[src/rtl/spisd_pkg.sv]
// spisd_pkg: shared command/token constants, R1 helper and FSM states for the SPI SD card responder
package spisd_pkg;
  localparam logic [5:0] CMD0 = 6'd0;
  localparam logic [5:0] CMD8 = 6'd8;
  localparam logic [5:0] CMD17 = 6'd17;
  localparam logic [5:0] CMD24 = 6'd24;
  localparam logic [5:0] CMD41 = 6'd41;
  localparam logic [5:0] CMD55 = 6'd55;
  localparam logic [5:0] CMD58 = 6'd58;
  localparam logic [7:0] TOK_START = 8'hFE;
  localparam logic [7:0] TOK_DRESP = 8'h05;
  localparam int R1_IDLE_BIT = 0;
  localparam int R1_ILLEGAL_BIT = 2;
  typedef enum logic [3:0] {
    S_HUNT, S_CMD, S_NCR, S_RESP, S_TAIL, S_GAP, S_RTOKEN,
    S_RDATA, S_RCRC, S_WTOKEN, S_WDATA, S_WCRC, S_DRESP, S_BUSY
  } state_t;
  function automatic logic [7:0] r1_of(input logic idle_bit, input logic illegal);
    r1_of = 8'h00;
    r1_of[R1_IDLE_BIT] = idle_bit;
    r1_of[R1_ILLEGAL_BIT] = illegal;
  endfunction
endpackage

[src/rtl/spisd_byte_slave.sv]
// spisd_byte_slave: SPI mode-0 byte shifter with input synchronizers and sclk edge detection
module spisd_byte_slave (
  input  logic       clk,
  input  logic       rst,
  input  logic       sclk,
  input  logic       csn,
  input  logic       mosi,
  input  logic [7:0] tx_byte,
  output logic [7:0] rx_byte,
  output logic       rx_valid,
  output logic       cs_active,
  output logic       miso
);
  logic [2:0] sclk_s;
  logic [1:0] csn_s;
  logic [1:0] mosi_s;
  logic [2:0] bit_cnt;
  logic [7:0] tx_sh;
  logic rise;
  logic fall;
  assign rise = sclk_s[1] & ~sclk_s[2];
  assign fall = ~sclk_s[1] & sclk_s[2];
  assign cs_active = ~csn_s[1];
  assign miso = (csn | ~cs_active) ? 1'b1 : tx_sh[7];
  // two-stage synchronizers; sclk keeps a third stage as the previous value for edge detection
  always_ff @(posedge clk or posedge rst)
    if (rst) begin
      sclk_s <= 3'b000;
      csn_s <= 2'b11;
      mosi_s <= 2'b00;
    end else begin
      sclk_s <= {sclk_s[1:0], sclk};
      csn_s <= {csn_s[0], csn};
      mosi_s <= {mosi_s[0], mosi};
    end
  // sample mosi on rise, load or shift the transmit byte on fall; everything clears while deselected
  always_ff @(posedge clk or posedge rst)
    if (rst) begin
      rx_byte <= 8'h00;
      rx_valid <= 1'b0;
      bit_cnt <= 3'd0;
      tx_sh <= 8'hFF;
    end else if (!cs_active) begin
      rx_valid <= 1'b0;
      bit_cnt <= 3'd0;
      tx_sh <= 8'hFF;
    end else begin
      rx_valid <= rise && bit_cnt == 3'd7;
      if (rise) begin
        rx_byte <= {rx_byte[6:0], mosi_s[1]};
        bit_cnt <= bit_cnt + 3'd1;
      end
      if (fall) tx_sh <= bit_cnt == 3'd0 ? tx_byte : {tx_sh[6:0], 1'b1};
    end
endmodule

[src/rtl/spisd_card_responder.sv]
// spisd_card_responder: SPI-mode SD card target with command decode, R1/R3/R7 replies and single-block transfers
module spisd_card_responder
  import spisd_pkg::*;
#(
  parameter int NCR = 1,
  parameter int NAC = 2,
  parameter int BUSY_BYTES = 4,
  parameter int INIT_POLLS = 2,
  parameter logic [31:0] OCR = 32'hC0FF8000
) (
  input  logic        clk,
  input  logic        rst,
  input  logic        sclk,
  input  logic        csn,
  input  logic        mosi,
  output logic        miso,
  output logic [8:0]  buf_addr,
  output logic        buf_rd,
  input  logic [7:0]  buf_rdata,
  output logic        buf_wr,
  output logic [7:0]  buf_wdata,
  output logic [31:0] blk_addr,
  output logic        blk_rd_start,
  output logic        blk_wr_done,
  output logic        idle
);
  state_t state, state_nx;
  logic [7:0] rx_byte;
  logic [7:0] tx_byte;
  logic rx_valid;
  logic cs_active;
  logic [5:0] cmd_idx;
  logic [31:0] arg;
  logic [31:0] tail;
  logic [9:0] cnt;
  logic [7:0] polls;
  logic [7:0] r1;
  logic [7:0] dout;
  logic [7:0] pf;
  logic app;
  logic is_rd;
  logic is_wr;
  logic has_tail;
  logic rd_q;

  spisd_byte_slave u_byte (
    .clk(clk),
    .rst(rst),
    .sclk(sclk),
    .csn(csn),
    .mosi(mosi),
    .tx_byte(tx_byte),
    .rx_byte(rx_byte),
    .rx_valid(rx_valid),
    .cs_active(cs_active),
    .miso(miso)
  );

  // state register
  always_ff @(posedge clk or posedge rst)
    if (rst) state <= S_HUNT;
    else state <= state_nx;

  // next state advances once per exchanged byte; the transmit byte follows the current state
  always_comb begin
    state_nx = state;
    tx_byte = 8'hFF;
    case (state)
      S_HUNT: if (rx_valid && rx_byte[7:6] == 2'b01) state_nx = S_CMD;
      S_CMD: if (rx_valid && cnt == 10'd4) state_nx = rx_byte[0] ? S_NCR : S_HUNT;
      S_NCR: if (rx_valid && cnt == 10'(NCR - 1)) state_nx = S_RESP;
      S_RESP: begin
        tx_byte = r1;
        if (rx_valid) state_nx = has_tail ? S_TAIL : is_rd ? S_GAP : is_wr ? S_WTOKEN : S_HUNT;
      end
      S_TAIL: begin
        tx_byte = tail[31:24];
        if (rx_valid && cnt == 10'd3) state_nx = S_HUNT;
      end
      S_GAP: if (rx_valid && cnt == 10'(NAC - 1)) state_nx = S_RTOKEN;
      S_RTOKEN: begin
        tx_byte = TOK_START;
        if (rx_valid) state_nx = S_RDATA;
      end
      S_RDATA: begin
        tx_byte = dout;
        if (rx_valid && cnt == 10'd511) state_nx = S_RCRC;
      end
      S_RCRC: if (rx_valid && cnt == 10'd1) state_nx = S_HUNT;
      S_WTOKEN: if (rx_valid && rx_byte == TOK_START) state_nx = S_WDATA;
      S_WDATA: if (rx_valid && cnt == 10'd511) state_nx = S_WCRC;
      S_WCRC: if (rx_valid && cnt == 10'd1) state_nx = S_DRESP;
      S_DRESP: begin
        tx_byte = TOK_DRESP;
        if (rx_valid) state_nx = S_BUSY;
      end
      S_BUSY: begin
        tx_byte = 8'h00;
        if (rx_valid && cnt == 10'(BUSY_BYTES - 1)) state_nx = S_HUNT;
      end
      default: state_nx = S_HUNT;
    endcase
    if (!cs_active) state_nx = S_HUNT;
  end

  // command decode, card status, buffer prefetch and write strobes, all stepped on received bytes
  always_ff @(posedge clk or posedge rst)
    if (rst) begin
      cmd_idx <= 6'd0;
      arg <= 32'h0;
      tail <= 32'h0;
      cnt <= 10'd0;
      polls <= 8'd0;
      r1 <= 8'hFF;
      dout <= 8'hFF;
      pf <= 8'hFF;
      app <= 1'b0;
      is_rd <= 1'b0;
      is_wr <= 1'b0;
      has_tail <= 1'b0;
      rd_q <= 1'b0;
      idle <= 1'b1;
      blk_addr <= 32'h0;
      buf_addr <= 9'd0;
      buf_rd <= 1'b0;
      buf_wr <= 1'b0;
      buf_wdata <= 8'h00;
      blk_rd_start <= 1'b0;
      blk_wr_done <= 1'b0;
    end else begin
      buf_rd <= 1'b0;
      buf_wr <= 1'b0;
      blk_rd_start <= 1'b0;
      blk_wr_done <= 1'b0;
      rd_q <= buf_rd;
      if (rd_q) pf <= buf_rdata;
      if (rx_valid) begin
        cnt <= state_nx != state ? 10'd0 : cnt + 10'd1;
        if (state == S_HUNT) cmd_idx <= rx_byte[5:0];
        if (state == S_CMD && cnt < 10'd4) arg <= {arg[23:0], rx_byte};
        if (state == S_CMD && state_nx == S_NCR) begin
          app <= cmd_idx == CMD55;
          has_tail <= 1'b0;
          is_rd <= 1'b0;
          is_wr <= 1'b0;
          case (cmd_idx)
            CMD0: begin
              idle <= 1'b1;
              polls <= 8'd0;
              r1 <= r1_of(1'b1, 1'b0);
            end
            CMD8: begin
              r1 <= r1_of(idle, 1'b0);
              tail <= {20'h0, arg[11:0]};
              has_tail <= 1'b1;
            end
            CMD55: r1 <= r1_of(idle, 1'b0);
            CMD41:
              if (!app) r1 <= r1_of(idle, 1'b1);
              else if (polls < 8'(INIT_POLLS)) begin
                polls <= polls + 8'd1;
                r1 <= r1_of(1'b1, 1'b0);
              end else begin
                idle <= 1'b0;
                r1 <= r1_of(1'b0, 1'b0);
              end
            CMD58: begin
              r1 <= r1_of(idle, 1'b0);
              tail <= OCR;
              has_tail <= 1'b1;
            end
            CMD17, CMD24:
              if (idle) r1 <= r1_of(1'b1, 1'b1);
              else begin
                r1 <= r1_of(1'b0, 1'b0);
                blk_addr <= arg;
                is_rd <= cmd_idx == CMD17;
                is_wr <= cmd_idx == CMD24;
              end
            default: r1 <= r1_of(idle, 1'b1);
          endcase
        end
        if (state == S_RESP && is_rd) blk_rd_start <= 1'b1;
        if (state == S_TAIL) tail <= {tail[23:0], 8'h00};
        if (state == S_GAP && state_nx == S_RTOKEN) begin
          buf_addr <= 9'd0;
          buf_rd <= 1'b1;
        end
        if (state == S_RTOKEN || state == S_RDATA) dout <= pf;
        if (state == S_RTOKEN || (state == S_RDATA && cnt < 10'd510)) begin
          buf_addr <= buf_addr + 9'd1;
          buf_rd <= 1'b1;
        end
        if (state == S_WDATA) begin
          buf_wr <= 1'b1;
          buf_wdata <= rx_byte;
          buf_addr <= cnt[8:0];
          blk_wr_done <= cnt == 10'd511;
        end
      end
    end
endmodule

[config.mk]
export PLATFORM = asap7
export DESIGN_NAME = spisd_card_responder
export DESIGN_NICKNAME = d
export VERILOG_FILES = /design/src/rtl/spisd_pkg.sv /design/src/rtl/spisd_byte_slave.sv /design/src/rtl/spisd_card_responder.sv
export SDC_FILE = /design/constraint.sdc
export NUM_CORES = 1
export LEC_CHECK = 0
export BUFFER_PORTS_ARGS = -buffer_cell BUFx4_ASAP7_75t_R
export CORE_ASPECT_RATIO = 0.6
export CORE_UTILIZATION = 30
export CORNER = TC
export CTS_BUF_LIST = BUFx8_ASAP7_75t_R
export CTS_CLUSTER_DIAMETER = 40
export DETAILED_ROUTE_END_ITERATION = 12
export SKIP_LAST_GASP = 1
export SLEW_MARGIN = 20
export SYNTH_ARGS = -nofsm -noshare
export SYNTH_HDL_FRONTEND = slang
export SYNTH_HIERARCHICAL = 1
export SYNTH_MINIMUM_KEEP_SIZE = 0
export SYNTH_SLANG_ARGS = --single-unit
[constraint.sdc]
# times in ps, capacitances in fF
create_clock -name clk -period 1020 [get_ports clk]
set_clock_uncertainty 20 [all_clocks]
set_input_delay 153 -clock clk [delete_from_list [all_inputs] [get_ports clk]]
set_output_delay 153 -clock clk [all_outputs]
set_load 0.5 [all_outputs]
==> results of run 1 <==
==> power groups by stage <==
stage          Sequential [uW]  Combinational, uW  Clock, uW
2_1_floorplan              142               19.9          0
3_3_place_gp               143               23.2          0
3_5_place_dp               143               23.3          0
4_1_cts                    139               23.4        153
5_1_grt                    139               26.4        160
6_report                   139               24.5        151
==> area by class of cell <==
class                      count  area, sq um  share of cell area (%)
timing repair buffer          79         8.76                    5.08
sequential                   197         74.7                    43.3
tie                          197         8.62                    5.00
clock inverter                14         1.69                   0.981
clock buffer                  17         2.97                    1.73
tap                          161         4.69                    2.72
inverter                     131         5.85                    3.39
multi-input combinational    601         65.1                    37.8
==> per-stage QoR <==
stage | cell area, sq um | std cells | hold slack, ps | total power [uW] | util [%]
finish | 172 | 1397 | 26.2 | 314 | 34.4
floorplan | 160 | 1194 | 26.6 | 162 | -
global route | 172 | 1397 | 27.4 | 325 | 34.4
global placement | 167 | 1362 | 27.0 | 166 | 33.2
CTS | 171 | 1393 | 27.0 | 316 | 34.2
detailed placement | 167 | 1362 | 27.3 | 166 | 33.2
==> registers in the layout (all words and copies together), names as in the netlist, 9 cells and up <==
| register | count |
|---|---|
| tail | 32 |
| buf_addr | 9 |
| arg | 32 |
| blk_addr | 32 |
| cnt | 10 |
==> metal layers <==
layer  track usage [%]  up-vias  routed length, um
M6                   0        0                  0
M7                   0        -                  0
M4                2.18       77                306
M1                   -     3753                  -
M5                1.45        2                 66
M2                18.6     6053               1510
M3                11.0      609               1440
==> cells by family after synthesis <==
kind of cell	count (synthesis)	share of synthesized area, %
buffers and inverters	199	7.83
AO/OA/AOI/OAI	339	26.2
other	2	0.0576
XOR/XNOR	8	0.846
flip-flops	197	49.2
AND/OR/NAND/NOR	254	15.9
==> worst min path at each step <==
stage / from / to / slack (ps) / cells after the start
6_report: u_byte/csn_s[0] / u_byte/csn_s[1] / 26 / 1
4_1_cts: u_byte/csn_s[0] / u_byte/csn_s[1] / 27 / 1
3_3_place_gp: u_byte/csn_s[0] / u_byte/csn_s[1] / 27 / 1
2_1_floorplan: u_byte/csn_s[0] / u_byte/csn_s[1] / 27 / 1
5_1_grt: u_byte/csn_s[0] / u_byte/csn_s[1] / 27 / 1
3_5_place_dp: u_byte/csn_s[0] / u_byte/csn_s[1] / 27 / 1
==> Yosys cell counts (22+ instances only) <==
cell type / instances
BUFx2: 51
AO21x1: 33
AOI21x1: 99
NOR2x1: 22
INVx1: 128
AND2x2: 23
OA21x2: 107
DFFASRHQNx1: 197
OAI21x1: 22
AND3x1: 61
OR3x1: 28
NAND2x1: 38
AND4x1: 35
==> layout by cell type (no fill, tap or decap), types with 3 or more instances in the layout <==
cell type,count
AOI22x1,9
NAND2x1,38
OA21x2,107
OR3x1,28
OAI22x1,11
AOI21x1,99
OR4x1,16
AO22x1,7
AO221x1,11
NOR2x1,22
AO32x1,8
AND2x2,23
XNOR2x2,6
AND5x1,6
INVx4,5
AND4x1,35
BUFx4,67
BUFx6f,3
AO222x2,7
AO31x2,4
DFFASRHQNx1,197
AO21x1,33
INVx5,4
OR2x2,10
OAI21x1,22
OR5x1,8
AND3x1,61
TIEHIx1,197
AOI211x1,3
OA211x2,12
INVx1,129
BUFx3,7
BUFx8,17
AO211x2,3
==> impl_metrics.yaml, run 1 <==
worst_setup_path:
  startpoint: "u_byte/rx_valid"
  cp-endpoint: "blk_addr[7]"
  reg2reg_slack_ps: 358
  worstPathArrival_ps: 686
  r2r_cells: 9
  crit_fanout: 42
  crit_slowest_cell: "AND3x1"
  crit_chain: "INVx1 -> AND3x4 -> AND3x1 -> AO32x1 -> OR4x1 -> AO211x2 -> NOR2x1 -> BUFx3 -> AOI21x1"
  path_buf_inv: 2
  crit_path_max_incr_delay_ps: 97
  required_ps: 1044
  timing.rr.start: "u_byte/rx_valid"
  critPathTopFamily: "simple AND/OR/NAND/NOR gates"
  crit_type: "reg -> reg"
  startpoint_type: "flip-flop"
  regToRegEndpoint: "blk_addr[7]"
  path_depth: 9
  cp-end-kind: "flip-flop"
yosys:
  synth_seq_area_share_pct: 49.2
  syn_area_per_cell_sq_um: 0.152
  synth_cells: 999
  yosysWarnings: 33
  synth-async-reset-ratio_pct: 100
  synth_seq_cells: 197
  synth.largest_area_cell: "DFFASRHQNx1"
  synth.area.top_cells: "DFFASRHQNx1, AOI21x1, OA21x2"
  synth_cell_type_count: 43
  synth-main-ff-cell: "DFFASRHQNx1"
  syn_area_sq_um: 152
  synth_top_area_share_pct: 49.2
clocking:
  postCtsResizedCells: 0
  cts-buffers-inserted: 17
  insertion_delay_ps: 68
  h-tree-depth: 4
  path_clk_slew_ps: 23
  clk_path_buf_depth: 2
  cts.sinks: 197
  cts_tree: "built"
  cts-hold-fix-buffers: 0
  root_buffer: "BUFx8"
  postCtsSetupBuffers: 0
status:
  status: "complete, no violations"
die:
  die_h_um: 19.4
  num_rows: 64
  chipWidth_um: 31.0
  start_util_pct: 30.3
  pin_count: 68
  die_area_sq_um: 603
  core_sq_um: 501
grt:
  grt_max_degree: 114
  grt_usage_pct: 6.69
  grt_pass1_vias: 9010
  grt_overflow: 0
  grt_pass1_wl_um: 5150
detailed_routing:
  viasPerCell: 7.51
  vias: 10500
  ant_nets: 0
  routed_wl_um: 3330
  dr.pass1.iters: 4
  drc_errors: 0
  detail_route.wl_per_cell_um: 2.38
  drtIter0Drc: 311
run:
  cap_violations: 0
power:
  power.density_nw_per_um2: 1820
  power.share.switching_pct: 34.6
  power_leakage_uw: 0.137
  vdd_drop_max_v: 0.00110
  switching_power_uw: 109
  seqPwrFrac_pct: 44.1
  pwr-share-clk_pct: 48.1
  combPwrFrac_pct: 7.8
  internal_power_uw: 205
timing:
  setup_viol: 0
  worst_pin_slew_ps: 197
  fmax_ghz: 1.51
  fin_crit_ps: 662
  finalHoldViolations: 0
  rsz0062_at_grt: "false"
  fin_ws_ps: 358
  slew_viol_final: 0
  relSlewSlack_pct: 38.5
  period_share_pct: 64.9
  fin_tns_setup_ps: 0
hold_path:
  worstHoldPathType: "reg -> reg"
final_layout:
  area_growth_pct: 13.6
  drive_gt1_share_pct: 23.7
  finalNetCount: 1237
  diodes: 0
  fillers: 2364
placement:
  place_hpwl_um: 2360
  dpl_worst_slack_ps: 333
  place.gp.congestion: 0.574
  port_buffers: 67
(Power assumes the default switching activity.)
==> run 2, diff against run 1 <==
Clock period 1020 ps to 540 ps, I/O delays scaled along.
==> impl_metrics.yaml, run 2 (synthesis gave the netlist of run 1 again) <==
die:
  die_h_um: 19.4
  core_sq_um: 501
  pin_count: 68
  chipWidth_um: 31.0
  start_util_pct: 30.3
  num_rows: 64
  die_area_sq_um: 603
final_layout:
  fillers: 2358
  area_growth_pct: 14.0
  finalNetCount: 1255
  diodes: 0
  largestRegisters: "arg x32, blk_addr x32, tail x32"
  final_cell_mix: "DFFASRHQNx1, TIEHIx1, INVx1, OA21x2, AOI21x1"
  drive_gt1_share_pct: 25.0
worst_setup_path:
  cp-endpoint: "blk_addr[6]"
  startpoint_type: "flip-flop"
  critPathTopFamily: "compound AO/OA/AOI/OAI gates"
  crit_type: "reg -> reg"
  crit_path_max_incr_delay_ps: 106
  crit_top_cell: "BUFx3"
  reg2reg_slack_ps: 34
  cp-end-kind: "flip-flop"
  path_buf_inv: 2
  r2r_cells: 9
  timing.rr.start: "state[3]"
  crit_chain: "BUFx3 -> AND4x1 -> AND3x1 -> AO32x1 -> OR4x1 -> AO211x2 -> NOR2x1 -> BUFx3 -> AOI21x1"
  crit_slowest_cell: "DFFASRHQNx1"
  path_depth: 9
  crit_fanout: 32
  regToRegEndpoint: "blk_addr[6]"
  worstPathArrival_ps: 531
  startpoint: "state[3]"
  required_ps: 565
grt:
  grt_max_degree: 73
  grt_usage_pct: 6.78
  grt_pass1_wl_um: 5260
  grt_pass1_vias: 9334
  grt_overflow: 0
clocking:
  cts-buffers-inserted: 17
  path_clk_slew_ps: 23
  clk_path_buf_depth: 2
  cts_tree: "built"
  cts.sinks: 197
  root_buffer: "BUFx8"
  h-tree-depth: 4
  postCtsSetupBuffers: 0
  insertion_delay_ps: 69
timing:
  fin_crit_ps: 506
  slew_viol_final: 0
  rsz0062_at_grt: "false"
  period_share_pct: 93.7
  fin_tns_setup_ps: 0
  relSlewSlack_pct: 35.6
  setup_viol: 0
  fmax_ghz: 1.98
  worst_pin_slew_ps: 206
  finalHoldViolations: 0
power:
  vdd_drop_max_v: 0.00168
  power.density_nw_per_um2: 3420
  power_leakage_uw: 0.139
  power_uw: 591
detailed_routing:
  drc_errors: 0
  routed_wl_um: 3350
  vias: 10700
  dr.pass1.iters: 4
  drtIter0Drc: 321
  detail_route.wl_per_cell_um: 2.37
  ant_nets: 0
  viasPerCell: 7.56
placement:
  place_hpwl_um: 2410
  place.gp.congestion: 0.570
  port_buffers: 67
hold_path:
  worstHoldPathType: "in -> reg"
status:
  status: "complete, no violations"
run:
  cap_violations: 0
==> run 2: final cells by class <==
type                       instances  area [sq um]  share of cell area [%]
tie                              197          8.62                    4.98
tap                              161          4.69                    2.71
clock inverter                    15          1.50                   0.868
multi-input combinational        601          65.1                    37.6
timing repair buffer              97          9.59                    5.54
sequential                       197          74.7                    43.2
inverter                         131          5.88                    3.40
clock buffer                      17          2.97                    1.72
==> run 2: how the worst min path moves through the flow <==
stage                     depth (start not counted)  slack [ps]               end             from
after floorplan                                   1          27   u_byte/csn_s[1]  u_byte/csn_s[0]
after global placement                            1          27   u_byte/csn_s[1]  u_byte/csn_s[0]
after detailed placement                          1          27   u_byte/csn_s[1]  u_byte/csn_s[0]
after CTS                                         2          14  u_byte/sclk_s[0]             sclk
after global routing                              2          13  u_byte/sclk_s[0]             sclk
final                                             2          16  u_byte/sclk_s[0]             sclk
==> run 2: report_power, final <==
group / leakage (uW) / internal, uW / total, uW / switching, uW
clock network: 0.00556 / 120 / 284 / 164
logic: 0.105 / 10.6 / 44.7 / 34.0
registers: 0.0288 / 255 / 262 / 7.20
==> run 2: metrics by stage <==
| stage | std cells | cell area, sq um | utilization (%) | worst slack [ps] | hold slack (ps) |
|---|---|---|---|---|---|
| after floorplan | 1194 | 160 | - | 98.3 | 26.6 |
| after global placement | 1381 | 168 | 33.6 | 47.5 | 27.0 |
| after detailed placement | 1381 | 168 | 33.6 | 44.1 | 27.1 |
| after CTS | 1416 | 173 | 34.5 | 46.0 | 14.4 |
| after global routing | 1416 | 173 | 34.5 | 24.8 | 13.0 |
| final | 1416 | 173 | 34.5 | 33.9 | 15.6 |
==> run 2: worst reg2reg max path, stage by stage (launching register included) <==
cell and delay (ps):
DFFASRHQNx1 106, BUFx3 45, AND4x1 33, AND3x1 24, AO32x1 27, OR4x1 33, AO211x2 64, NOR2x1 30
BUFx3 57, AOI21x1 46
==> run 2: metal layers <==
layer / GRT usage [%] / wire length, um
M3: 11.4 / 1450
M7: 0 / 0
M5: 1.36 / 75
M6: 0 / 0
M4: 1.91 / 328
M2: 18.9 / 1500
==> run 2: timing repair <==
item | 4_1_cts | 5_1_grt
endpoints found under the hold margin | 3 | 0
endpoints found under the setup margin | 0 | 0
resized for setup | 0 | 0
hold buffers | 3 | 0
==> run 3, diff against run 2 <==
Settings changed: MAX_ROUTING_LAYER set to M5.
==> impl_metrics.yaml, run 3 (synthesis gave the netlist of run 1 again) <==
detailed_routing:
  wl_m3_um: 1440
  drtIter0Drc: 308
  m4_length_um: 293
  vias: 10700
  ant_nets: 0
  routed_wl_um: 3330
  dr.pass1.iters: 4
  viasPerCell: 7.57
  detail_route.wl_per_cell_um: 2.35
  wl_m2_um: 1530
  drc_errors: 0
die:
  die_h_um: 19.4
  start_util_pct: 30.3
  die_area_sq_um: 603
  chipWidth_um: 31.0
  core_sq_um: 501
  pin_count: 68
  num_rows: 64
clocking:
  cts-buffers-inserted: 17
  cts.sinks: 197
  clk_path_buf_depth: 2
  root_buffer: "BUFx8"
  cts_tree: "built"
  cts-hold-fix-buffers: 3
  postCtsSetupBuffers: 0
  h-tree-depth: 4
  insertion_delay_ps: 69
  path_clk_slew_ps: 22
  postCtsResizedCells: 0
placement:
  place_hpwl_um: 2400
  placed_cell_area_sq_um: 168
  place.gp.congestion: 0.633
  port_buffers: 67
  dp_cells: 1381
final_layout:
  area_growth_pct: 14.1
  largestRegisters: "arg x32, blk_addr x32, tail x32"
  drive_gt1_share_pct: 25.0
  final_cell_area_sq_um: 173
  diodes: 0
  fin_cells: 1415
  final_cell_mix: "DFFASRHQNx1, TIEHIx1, INVx1, OA21x2, AOI21x1"
  fillers: 2421
  utilization_pct: 34.6
  finalNetCount: 1255
worst_setup_path:
  timing.rr.start: "state[3]"
  reg2reg_slack_ps: 38
  required_ps: 565
  crit_fanout: 32
  cp-endpoint: "blk_addr[7]"
  r2r_cells: 9
  regToRegEndpoint: "blk_addr[7]"
  cp-end-kind: "flip-flop"
  startpoint: "state[3]"
  startpoint_type: "flip-flop"
  worstPathArrival_ps: 527
  crit_type: "reg -> reg"
power:
  vdd_drop_max_v: 0.00178
  power_leakage_uw: 0.140
  power.density_nw_per_um2: 3470
timing:
  fin_tns_setup_ps: 0
  period_share_pct: 92.9
  finalHoldViolations: 0
  fin_crit_ps: 502
  fmax_ghz: 1.99
  setup_viol: 0
  slew_viol_final: 0
  relSlewSlack_pct: 25.1
  rsz0062_at_grt: "false"
  worst_pin_slew_ps: 240
run:
  cap_violations: 0
grt:
  grt_max_degree: 79
  grt_pass1_vias: 9258
  grt_usage_pct: 8.67
  grt_overflow: 0
  grt_pass1_wl_um: 5180
status:
  status: "complete, no violations"
hold_path:
  worstHoldPathType: "in -> reg"
==> run 3: layout make-up <==
cell class                      instances  area (sq um)  share of cell area (%)
Clock inverter                         11          1.15                   0.665
Sequential cell                       197          74.7                    43.1
Timing Repair Buffer                   97          9.59                    5.54
Tie cell                              197          8.62                    4.97
Clock buffer                           20          3.50                    2.02
Multi-Input combinational cell        601          65.1                    37.6
Inverter                              131          5.88                    3.39
Tap cell                              161          4.69                    2.71
==> run 3: worst min path at each step <==
stage,start,endpoint,slack (ps),cells past startpoint
after global routing,sclk,u_byte/sclk_s[0],10,2
after global placement,u_byte/sclk_s[0],u_byte/sclk_s[1],27,1
final,mosi,u_byte/mosi_s[0],15,2
after floorplan,u_byte/csn_s[0],u_byte/csn_s[1],27,1
after detailed placement,u_byte/sclk_s[0],u_byte/sclk_s[1],27,1
after CTS,mosi,u_byte/mosi_s[0],13,2
==> run 3: metrics by stage <==
stage          total power (uW)  hold slack, ps  worst slack (ps)
4_1_cts                     606            12.6              51.9
5_1_grt                     621            9.92              31.3
3_3_place_gp                314            27.4              52.8
3_5_place_dp                314            26.9              52.9
2_1_floorplan               306            26.6              98.3
6_report                    600            14.9              38.1
==> run 3: layer usage <==
| layer | up-vias | track usage, % | share of wire [%] |
|---|---|---|---|
| M7 | - | - | 0 |
| M6 | 0 | - | 0 |
| M5 | 0 | 1.38 | 2.0 |
| M4 | 82 | 2.02 | 8.8 |
| M3 | 637 | 11.1 | 43 |
| M2 | 6198 | 18.5 | 46 |
| M1 | 3789 | - | - |
==> run 3: power by group <==
part           total (uW)  internal [uW]  switching [uW]
Combinational        44.6           10.6            33.8
Sequential            262            255            7.11
Clock                 294            135             159
Total                 600            401             200
==> run 3: worst max-delay path, cell delays in order, from the launching register on <==
cell and delay (ps):
DFFASRHQNx1 100, BUFx3 43, AND4x1 33, AND3x1 24, AO32x1 25, OR4x1 33
AO211x2 65, NOR2x1 24, BUFx3 57, AOI21x1 27
